$ cat src/rtl/cla_slice_adder.sv
// cla_slice_adder: multi-cycle WIDTH-bit adder that processes one 4-bit slice per clock,
// least significant slice first. Each slice uses a flattened 4-bit carry-lookahead
// generator. The slice carry-out is registered and becomes the next slice's carry-in.
// Valid/ready handshakes on both the operand side and the result side.
module cla_slice_adder #(
    parameter int unsigned WIDTH = 16
) (
    input  logic             clk,
    input  logic             rst_n,
    input  logic             in_valid,
    output logic             in_ready,
    input  logic [WIDTH-1:0] a,
    input  logic [WIDTH-1:0] b,
    input  logic             cin,
    output logic             out_valid,
    input  logic             out_ready,
    output logic [WIDTH-1:0] sum,
    output logic             cout,
    output logic             ovf
);

    localparam int unsigned NSLICE = WIDTH / 4;
    localparam int unsigned IW     = (NSLICE > 1) ? $clog2(NSLICE) : 1;

    localparam logic [1:0] IDLE = 2'd0;
    localparam logic [1:0] RUN  = 2'd1;
    localparam logic [1:0] DONE = 2'd2;

    logic [1:0]       state_q;
    logic [IW-1:0]    idx_q;
    logic             carry_q;
    logic [WIDTH-1:0] a_q;
    logic [WIDTH-1:0] b_q;
    logic [WIDTH-1:0] sum_q;
    logic             cout_q;
    logic             ovf_q;

    logic [3:0] a_sl;
    logic [3:0] b_sl;
    logic [3:0] p;
    logic [3:0] g;
    logic [4:0] c;
    logic [3:0] s_sl;
    logic       last_slice;

    // Slice select, propagate/generate, and flattened lookahead carries for the current slice.
    always_comb begin
        a_sl = a_q[{idx_q, 2'b00} +: 4];
        b_sl = b_q[{idx_q, 2'b00} +: 4];
        p    = a_sl ^ b_sl;
        g    = a_sl & b_sl;
        c[0] = carry_q;
        c[1] = g[0] | (p[0] & carry_q);
        c[2] = g[1] | (p[1] & g[0]) | (p[1] & p[0] & carry_q);
        c[3] = g[2] | (p[2] & g[1]) | (p[2] & p[1] & g[0]) | (p[2] & p[1] & p[0] & carry_q);
        c[4] = g[3] | (p[3] & g[2]) | (p[3] & p[2] & g[1]) | (p[3] & p[2] & p[1] & g[0])
             | (p[3] & p[2] & p[1] & p[0] & carry_q);
        s_sl = p ^ c[3:0];
        last_slice = (idx_q == IW'(NSLICE - 1));
    end

    // Control FSM plus operand latch, per-slice sum write and final flags.
    always_ff @(posedge clk or negedge rst_n) begin
        if (!rst_n) begin
            state_q <= IDLE;
            idx_q   <= '0;
            carry_q <= 1'b0;
            a_q     <= '0;
            b_q     <= '0;
            sum_q   <= '0;
            cout_q  <= 1'b0;
            ovf_q   <= 1'b0;
        end else begin
            case (state_q)
                IDLE: begin
                    if (in_valid) begin
                        a_q     <= a;
                        b_q     <= b;
                        carry_q <= cin;
                        idx_q   <= '0;
                        state_q <= RUN;
                    end
                end
                RUN: begin
                    sum_q[{idx_q, 2'b00} +: 4] <= s_sl;
                    carry_q <= c[4];
                    idx_q   <= idx_q + IW'(1);
                    if (last_slice) begin
                        cout_q  <= c[4];
                        ovf_q   <= c[3] ^ c[4];
                        state_q <= DONE;
                    end
                end
                DONE: begin
                    // Result stays on the outputs after the handshake; only valid drops.
                    if (out_ready) begin
                        state_q <= IDLE;
                    end
                end
                default: state_q <= IDLE;
            endcase
        end
    end

    // Handshake flags decode directly from state; no accept while DONE.
    always_comb begin
        in_ready  = (state_q == IDLE);
        out_valid = (state_q == DONE);
        sum       = sum_q;
        cout      = cout_q;
        ovf       = ovf_q;
    end

endmodule

$ cat config.mk
export PLATFORM = ihp-sg13g2
export DESIGN_NAME = cla_slice_adder
export DESIGN_NICKNAME = d
export VERILOG_FILES = /design/src/rtl/cla_slice_adder.sv
export SDC_FILE = /design/constraint.sdc
export NUM_CORES = 1
export LEC_CHECK = 0
export ABC_AREA = 0
export BUFFER_PORTS_ARGS = -buffer_cell sg13g2_buf_2
export CAP_MARGIN = 25
export CORE_ASPECT_RATIO = 1.25
export CORE_MARGIN = 35
export CORE_UTILIZATION = 39
export CTS_CLUSTER_DIAMETER = 150
export CTS_CLUSTER_SIZE = 4
export DETAILED_ROUTE_END_ITERATION = 7
export GPL_TIMING_DRIVEN = 0
export SKIP_CTS_REPAIR_TIMING = 1
export SLEW_MARGIN = 30
export SYNTH_ARGS = -nofsm -noshare
export SYNTH_HDL_FRONTEND = slang
export SYNTH_SLANG_ARGS = --single-unit
$ cat constraint.sdc
create_clock -name clk -period 2.9 [get_ports clk]
set_clock_uncertainty 0.15 [all_clocks]
set_input_delay 0.58 -clock clk [delete_from_list [all_inputs] [get_ports clk]]
set_output_delay 0.58 -clock clk [all_outputs]
set_load 0.02 [all_outputs]
* Yosys cells after proc, flatten, opt, wreduce, memory -nomap -nowiden
Cells that the tools add are included.
** Cells by class
- Add/sub/neg operators :: 2
- Eq/ne operators :: 6
- Shift operators :: 4
- Multiplexer cells :: 9
- Bitwise logic cells :: 30
- Reduce and logical (&&, ||, !) cells :: 6
** Operator list (number)
- 16-bit by 5-bit variable part select with 4-bit output :: 2
- 1-bit AND :: 16
- 16-bit bitwise mux :: 1
- 4-bit by 6-bit variable shift with 16-bit output, first input constant :: 1
- 4-bit by 6-bit variable part select with 16-bit output :: 1
- 1-bit OR :: 10
- 2-bit 2-to-1 mux :: 4
- 4-bit XOR :: 2
- 4-bit negation with 6-bit output :: 1
- 2-bit case mux with 3 select lines :: 1
- 2-bit AND reduction :: 3
- 4-bit AND :: 1
- 2-bit equality test, second input constant :: 2
- 2-bit != test, second input constant :: 2
- 2-bit case mux with 2 select lines :: 1
- 3-bit AND reduction :: 1
- 2-bit by 1-bit adder with 2-bit output, second input constant :: 1
- 2-bit by 1-bit equality test with 1-bit output, second input constant :: 1
- 2-bit zero test :: 1
- 2-bit by 1-bit != test with 1-bit output, second input constant :: 1
- 1-bit case mux with 2 select lines :: 1
- 2-bit nonzero test :: 1
- 1-bit 2-to-1 mux :: 1
- 1-bit XOR :: 1
** Word-level totals
- Bits in registers :: 55
- Input bits :: 37
- Output and inout bits :: 20
- Word-level logic and storage cells :: 65

* Depth between registers and ports, before layout
Gate-level depths: netlist (run 1).
- Word-level depth :: 9
- Gate-level depth with buffers :: 8
- Mapped depth without buffers :: 6

* Worst setup path before layout (run 1)
No wires, ideal clock.
- Kind :: register -> register
- From :: reg idx_q[0]
- To :: reg sum_q[3] (netlist: sum[3])
- Library setup time :: 0.122 ns
- Data arrival time :: 1.246 ns
- Data required time :: 2.628 ns
- Path slack :: 1.382 ns
- Cell stages (with the launch flop) :: 8
- Path buffers :: 1
- Cells stage by stage :: dfrbpq_1 > buf_16 > mux4_1 > o21ai_1 > a21o_1 > a22oi_1 > xnor2_1 > mux2_1
** Between the ends
- Cells in the longest elaborated chain, start to end :: 9
** Ends and longest elaborated chain
- from (decl) :: line 30 : logic [IW-1:0] idx_q;
- from (signal assigned) :: line 87 : idx_q <= idx_q + IW'(1);
- 16-bit by 5-bit variable part select with 4-bit output (on tied branches) :: line 48, 49
- 4-bit XOR or 4-bit AND (tied branches) :: line 50, 51
- 1-bit AND :: line 55 : c[3] = g[2] | (p[2] & g[1]) | (p[2] & p[1] & g[0]) | (p[2] & p[1] & p[0] & carry_q);
- 1-bit OR or 1-bit AND (tied branches) (2 in series) :: line 55
- 1-bit OR :: line 55
- 4-bit XOR :: line 58 : s_sl = p ^ c[3:0];
- 4-bit by 6-bit variable part select with 16-bit output :: line 85 : sum_q[{idx_q, 2'b00} +: 4] <= s_sl;
- 16-bit bitwise mux * :: line 85
- to (signal, indexed assignment) :: line 85
- to (decl) :: line 34 : logic [WIDTH-1:0] sum_q;
Mark *: on every way between the ends. The rest lies on a longest branch, timed or not.
A chain may end at the register's enable or synchronous reset.

* Worst setup path after layout (run 1)
Ends and elaborated chain as after synthesis.

==> qor.yml, run 1 <==
run_status:
  status: "finished clean"
critical_path:
  crit_path_max_fanout: 8
  worstPathRequired_ns: 2.88
  cp-end-kind: "flop"
  crit_type: "flop to flop"
  critPathArrivalTime_ns: 1.89
  setup.worst_path.start_class: "flop"
detailed_routing:
  wl_metal4_um: 139
  vias: 1613
  drt_first_pass_iters: 4
  drc: 0
  metal3_length_um: 4250
  wl_um: 8810
  metal2_length_um: 4420
  antenna_left: 0
  drtIter0Drc: 55
  avgViaCountPerCell: 6.13
  wl_per_cell_um: 33.5
sta:
  tightest_slew_ns: 0.300
  fin_crit_sh_pct: 66.0
  fin_tns_setup_ns: 0
  post-route-min-period_ns: 1.91
  finalSetupViolCount: 0
  slew_violations: 0
  slew_headroom_pct: 88.0
  rsz0062_at_grt: "false"
  fanout_violations: 0
  finalHoldViolations: 0
  fmaxAchievable_mhz: 523
die:
  row_count: 31
  tap_cells: 0
  start_util_pct: 40.6
  dieArea_um2: 32000
  die_w_um: 167
  pin_count: 57
  core_area_um2: 11400
  dieHeight_um: 192
synth:
  synth.ff_latch_count: 55
  avgSynthCellArea_um2: 25.2
  synthDominantCellAreaShare_pct: 58.4
  yosysMostFrequentCell: "dfrbpq_1"
  netlist_top_cells_area: "dfrbpq_1 (58%), mux2_1 (19%), mux4_1 (6.6%)"
  ys_warn_count: 1
  yosys-top-cells-count: "dfrbpq_1 (55), mux2_1 (49), mux4_1 (8), nor2_1 (8)"
  syn_area_um2: 4610
  seq_area_frac_synth_pct: 58.4
  post-synth-top-area-cell: "dfrbpq_1"
  synth_cells: 183
  synthesis.nets: 220
  ys.flop_type: "dfrbpq_1"
  yosysUniqueCellTypes: 26
clock_tree:
  clk_pin_slew_ns: 0.05
  h-tree-depth: 3
  cts_tree: "done"
  cts_sinks: 55
  root_buffer: "buf_4"
  clock_latency_ns: 0.24
  cts-buffers-inserted: 9
  clockBufferDepth: 2
global_route:
  antenna_found_initial: 0
  grt_max_degree: 9
  overflow: 0
  grt_pass1_vias: 1803
  grt_pass1_wl_um: 13200
  grt.total_usage_pct: 3.86
worst_hold_path:
  min_path_type: "flop to flop"
final_layout:
  utilization_pct: 47.2
  register_area_um2: 2690
  multi_input_area_um2: 1770
  n_antenna_cell: 0
  area_delta_synth_final_pct: 16.2
  fin_area_um2: 5360
  fillers: 640
  final_layout_size_suffix_gt1_share_pct: 26.2
  nets: 301
placed_design:
  post_dp_cell_area_um2: 5220
  place_hpwl_um: 7300
  io_buffers: 56
  gp_congestion: 0.518
flow_run:
  maxCapViolCount: 0
sequential cells by signal, indices dropped and copies added, names as in the netlist:
register and count:
ovf 1, idx_q 2, carry_q 1, state_q 2, b_q 16, a_q 16, sum 16, cout 1
stage by stage:
| stage | setup slack, ns | std cells | hold slack, ns |
|---|---|---|---|
| after floorplan | 1.38 | 183 | 0.149 |
| after global placement | 1.17 | 239 | 0.143 |
| after detailed placement | 0.972 | 253 | 0.146 |
| after CTS | 0.957 | 263 | 0.164 |
| after global routing | 0.852 | 263 | 0.180 |
| final | 0.987 | 263 | 0.163 |
cell usage in the layout (no fill, tap or decap), types with 2 or more instances in the layout:
cell	n
buf_4	9
a22oi_1	4
xnor2_1	7
a21oi_1	4
nor2_1	8
mux4_1	8
mux2_1	49
a21o_1	4
or2_1	2
and3_1	2
buf_1	19
nand2b_1	2
nand2_1	6
o21ai_1	7
and2_1	3
dfrbpq_1	55
buf_2	57
inv_1	8
worst max-delay path, cell delays in order (launching register included):
cell and delay, ns:
dfrbpq_1 0.22, buf_16 0.10, buf_8 0.07, buf_1 0.25
mux4_1 0.31, o21ai_1 0.07, a21o_1 0.13, a22oi_1 0.14
xnor2_1 0.21, mux2_1 0.14
final timing paths:
check | slack, ns | depth (start not counted) | startpoint | to
setup / recovery | 0.99 | 9 | idx_q[0] | sum[3]
hold / removal | 0.16 | 2 | ovf | ovf
setup reg to reg | 0.99 | 9 | idx_q[0] | sum[3]
hold reg to reg | 0.16 | 2 | ovf | ovf
max in group asynchronous | 1.53 | 4 | rst_n | b_q[15]
min in group asynchronous | 0.51 | 2 | rst_n | sum[2]
cell families (layout without fill, tap and decap cells):
kind of cell | after synthesis | after routing | synth area share (%)
AOI/OAI and AO/OA | 19 | 19 | 4.21
xor gates and xnor gates | 8 | 8 | 2.52
buffers and inverters | 15 | 95 | 3.30
DFF | 55 | 55 | 58.4
muxes | 58 | 58 | 26.3
and+or+nand+nor | 28 | 28 | 5.23
area by class of cell:
cell class	count	share of cell area (%)
timing repair buffer	70	11.4
buffer	8	2.13
clock buffer	9	2.44
inverter	7	0.711
clock inverter	1	0.102
sequential	55	50.3
multi-input combinational	113	32.9
layer usage:
| layer | GRT usage, % | vias to the layer above | share of wire [%] |
|---|---|---|---|
| Metal1 | - | 869 | - |
| Metal2 | 9.20 | 720 | 50 |
| Metal3 | 6.51 | 24 | 48 |
| Metal4 | 0 | 0 | 1.6 |
| Metal5 | 0 | - | 0 |
Power of run 1 is not shown: default switching activity piles up to over one toggle a cycle in this logic, so the estimate is an artifact.
==> run 2, diff against run 1 <==
==> constraint.sdc (replaced) <==
create_clock -name clk -period 1.8 [get_ports clk]
set_clock_uncertainty 0.15 [all_clocks]
set_input_delay 0.36 -clock clk [delete_from_list [all_inputs] [get_ports clk]]
set_output_delay 0.36 -clock clk [all_outputs]
set_load 0.02 [all_outputs]
==> qor.yml, run 2 (same netlist as run 1, synthesis figures left out) <==
run_status:
  status: "finished clean"
die:
  tap_cells: 0
  dieArea_um2: 32000
  die_w_um: 167
  pin_count: 57
  start_util_pct: 40.6
  row_count: 31
  core_area_um2: 11400
  dieHeight_um: 192
final_layout:
  area_delta_synth_final_pct: 17.1
  nets: 305
  final_common_cell: "buf_2"
  register_area_um2: 2700
  mostFrequentLayoutCells: "buf_2 (60), dfrbpq_1 (54), mux2_1 (49), buf_1 (19), buf_4 (10)"
  n_antenna_cell: 0
  fillers: 639
  final_layout_size_suffix_gt1_share_pct: 27.7
  multi_input_area_um2: 1770
global_route:
  grt_max_degree: 9
  antenna_found_initial: 0
  grt.total_usage_pct: 3.86
  grt_pass1_wl_um: 13200
  overflow: 0
  grt_pass1_vias: 1803
sta:
  finalHoldViolations: 0
  tightest_slew_ns: 0.264
  fanout_violations: 0
  finalSetupViolCount: 0
  fin_tns_setup_ns: 0
  fmaxAchievable_mhz: 585
  post-route-min-period_ns: 1.71
  slew_violations: 0
  slew_headroom_pct: 89.5
  fin_crit_sh_pct: 95.0
clock_tree:
  cts_sinks: 55
  h-tree-depth: 3
  clock_latency_ns: 0.23
  cts-buffers-inserted: 9
  root_buffer: "buf_4"
  cts_tree: "done"
  clockBufferDepth: 2
  clk_pin_slew_ns: 0.05
placed_design:
  io_buffers: 56
  place_hpwl_um: 7300
  gp_congestion: 0.518
detailed_routing:
  antenna_left: 0
  drt_first_pass_iters: 4
  wl_per_cell_um: 33.2
  wl_um: 8860
  drc: 0
  avgViaCountPerCell: 6.06
  vias: 1618
  drtIter0Drc: 45
critical_path:
  r2r_slack_ns: 0.09
  setup.worst_path.start: "idx_q[0]"
  crit_path_max_fanout: 5
  rr_worst_depth: 8
  cp-end-kind: "flop"
  critPathArrivalTime_ns: 1.68
  crit_type: "flop to flop"
  worstPathRequired_ns: 1.77
  setup.worst_path.end: "sum[11]"
  worstReg2RegEnd: "sum[11]"
  setup.worst_path.start_class: "flop"
  reg2reg_from: "idx_q[0]"
worst_hold_path:
  min_path_type: "input pin to flop"
  hold_start: "a[10]"
flow_run:
  maxCapViolCount: 0
run 2: cell types whose count changed in the layout (fill, tap and decap cells not counted), sizes merged:
cell / before / now
buf: 87 / 91
run 2: area by class of cell:
cell class              count  area share [%]
clock buffers               9            2.42
flip-flops and latches     55            49.9
multi-input cells         113            32.7
clock inverters             1           0.101
inverters                   7           0.705
repair buffers             74            12.1
plain buffers               8            2.12
run 2: critical path: stages (launching register included):
cell and delay, ns:
dfrbpq_1 0.22, buf_16 0.10, mux4_1 0.27, o21ai_1 0.22, a21o_1 0.18, a22oi_1 0.12, xnor2_1 0.12, buf_2 0.10
mux2_1 0.11
run 2: routing by layer:
layer	GRT usage, %	vias up	wire (um)
Metal1	-	874	-
Metal5	0	-	0
Metal3	6.51	18	4290
Metal2	9.20	726	4450
Metal4	0	0	120
run 2: worst min-delay path by stage:
stage | to | slack (ns) | cells past startpoint
detailed placement | ovf | 0.15 | 2
global placement | ovf | 0.14 | 2
global route | a_q[8] | 0.13 | 2
CTS | a_q[10] | 0.15 | 2
finish | a_q[10] | 0.16 | 2
floorplan | a_q[4] | 0.15 | 1
run 2: per-stage QoR:
step	cells	setup slack, ns	util [%]	instance area [um^2]	hold WS (ns)
finish	267	0.0900	47.5	5400	0.163
global placement	239	0.0723	45.1	5120	0.143
floorplan	183	0.282	-	4610	0.149
global route	267	-0.00570	47.5	5400	0.129
CTS	263	-0.143	47.2	5360	0.146
detailed placement	253	-0.128	46.0	5220	0.146
Power of run 2 is left out for the same reason.
==> run 3, diff against run 2 <==
--- a/config.mk
+++ b/config.mk
@@ -8,13 +8,15 @@
 export ABC_AREA = 0
 export BUFFER_PORTS_ARGS = -buffer_cell sg13g2_buf_2
 export CAP_MARGIN = 25
+export CELL_PAD_IN_SITES_DETAIL_PLACEMENT = 1
+export CELL_PAD_IN_SITES_GLOBAL_PLACEMENT = 2
 export CORE_ASPECT_RATIO = 1.25
 export CORE_MARGIN = 35
 export CORE_UTILIZATION = 39
 export CTS_CLUSTER_DIAMETER = 150
 export CTS_CLUSTER_SIZE = 4
 export DETAILED_ROUTE_END_ITERATION = 7
-export GPL_TIMING_DRIVEN = 0
+export PLACE_DENSITY_LB_ADDON = 0.1
 export SKIP_CTS_REPAIR_TIMING = 1
 export SLEW_MARGIN = 30
 export SYNTH_ARGS = -nofsm -noshare
==> qor.yml, run 3 (same netlist as run 1, synthesis figures left out) <==
worst_hold_path:
  hold_start: "a[15]"
  hold_end: "a_q[15]"
  min_path_type: "input pin to flop"
  min_delay_path_depth: 2
die:
  tap_cells: 0
  dieHeight_um: 192
  start_util_pct: 40.6
  pin_count: 57
  core_area_um2: 11400
  dieArea_um2: 32000
  row_count: 31
  die_w_um: 167
global_route:
  grt_max_degree: 9
  antenna_found_initial: 0
  grt_pass1_wl_um: 14100
  grt.total_usage_pct: 4.11
  overflow: 0
  grt_pass1_vias: 1849
sta:
  slew_headroom_pct: 87.9
  whs_ns: 0.160
  finalSetupViolCount: 0
  fanout_violations: 0
  fin_tns_setup_ns: 0
  slew_violations: 0
  fmaxAchievable_mhz: 600
  setup_slack_ns: 0.134
  tightest_slew_ns: 0.304
  post-route-min-period_ns: 1.67
  fin_crit_sh_pct: 92.6
  finalHoldViolations: 0
detailed_routing:
  drc: 0
  wl_um: 9510
  drtIter0Drc: 63
  vias: 1631
  avgViaCountPerCell: 6.20
  wl_per_cell_um: 36.2
  antenna_left: 0
  drt_first_pass_iters: 4
critical_path:
  critPathTopFamily: "compound AO/OA/AOI/OAI gates"
  slowest_stage: "mux4_1"
  cp-end-kind: "flop"
  cp.buffers_inverters: 0
  slowest_delay_ns: 0.32
  reg2reg_from: "idx_q[0]"
  crit_type: "flop to flop"
  r2r_slack_ns: 0.13
  path_cells: "mux4_1 -> o21ai_1 -> a21o_1 -> a22oi_1 -> xnor2_1 -> mux2_1"
  worstReg2RegEnd: "sum[3]"
  crit_path_max_fanout: 7
  critPathArrivalTime_ns: 1.64
  rr_worst_depth: 6
  worstPathRequired_ns: 1.77
  setup.worst_path.start_class: "flop"
placed_design:
  place_hpwl_um: 8060
  post_dp_cell_area_um2: 5150
  gp_congestion: 0.542
  io_buffers: 56
  pre_cts_slack_ns: 0.00754
clock_tree:
  cts_sinks: 55
  h-tree-depth: 3
  clockBufferDepth: 2
  clock_latency_ns: 0.24
  cts-buffers-inserted: 9
  clk_pin_slew_ns: 0.05
  cts_tree: "done"
  root_buffer: "buf_4"
final_layout:
  nets: 301
  area_delta_synth_final_pct: 15.0
  fin_area_um2: 5310
  register_area_um2: 2700
  final_common_cell: "buf_2"
  multi_input_area_um2: 1770
  mostFrequentLayoutCells: "buf_2 (57), dfrbpq_1 (54), mux2_1 (49), buf_1 (21), buf_4 (9)"
  n_antenna_cell: 0
  final_layout_size_suffix_gt1_share_pct: 25.9
  fillers: 725
flow_run:
  maxCapViolCount: 0
run_status:
  status: "finished clean"
[run 3: cell types whose count changed in the layout (fill, tap and decap cells not counted), sizes merged]
cell	change
buf	-4
[run 3: routing by layer]
| layer | up-vias | track usage, % | wire, um |
|---|---|---|---|
| Metal1 | 867 | - | - |
| Metal2 | 756 | 10.6 | 5350 |
| Metal3 | 8 | 6.27 | 4090 |
| Metal4 | 0 | 0 | 66 |
| Metal5 | - | 0 | 0 |
[run 3: layout make-up]
| type | count | share of cell area [%] |
|---|---|---|
| inverters | 7 | 0.718 |
| repair buffers | 78 | 12.6 |
| clock inverters | 1 | 0.103 |
| clock buffers | 9 | 2.46 |
| flip-flops and latches | 55 | 50.8 |
| multi-input cells | 113 | 33.3 |
[run 3: worst max path at each step]
| stage | end | cells after the start | startpoint | slack, ns |
|---|---|---|---|---|
| 4_1_cts | sum[3] | 6 | idx_q[0] | -0.006 |
| 3_3_place_gp | carry_q | 8 | idx_q[0] | 0.08 |
| 6_report | sum[3] | 6 | idx_q[0] | 0.13 |
| 2_1_floorplan | sum[3] | 7 | idx_q[0] | 0.28 |
| 5_1_grt | sum[7] | 6 | idx_q[0] | -0.008 |
| 3_5_place_dp | sum[3] | 6 | idx_q[0] | 0.008 |
[run 3: worst reg2reg max path: cells and delay by family (launching register included)]
kind / cells / stage delay, ns
AOI/OAI and AO/OA: 3 / 0.50
xor gates and xnor gates: 1 / 0.17
DFF: 1 / 0.28
muxes: 2 / 0.46
[run 3: per-stage QoR]
| step | utilization (%) | cells |
|---|---|---|
| 5_1_grt | 46.7 | 263 |
| 2_1_floorplan | - | 183 |
| 4_1_cts | 46.6 | 261 |
| 3_5_place_dp | 45.4 | 251 |
| 3_3_place_gp | 45.4 | 251 |
| 6_report | 46.7 | 263 |
Power of run 3 is left out for the same reason.
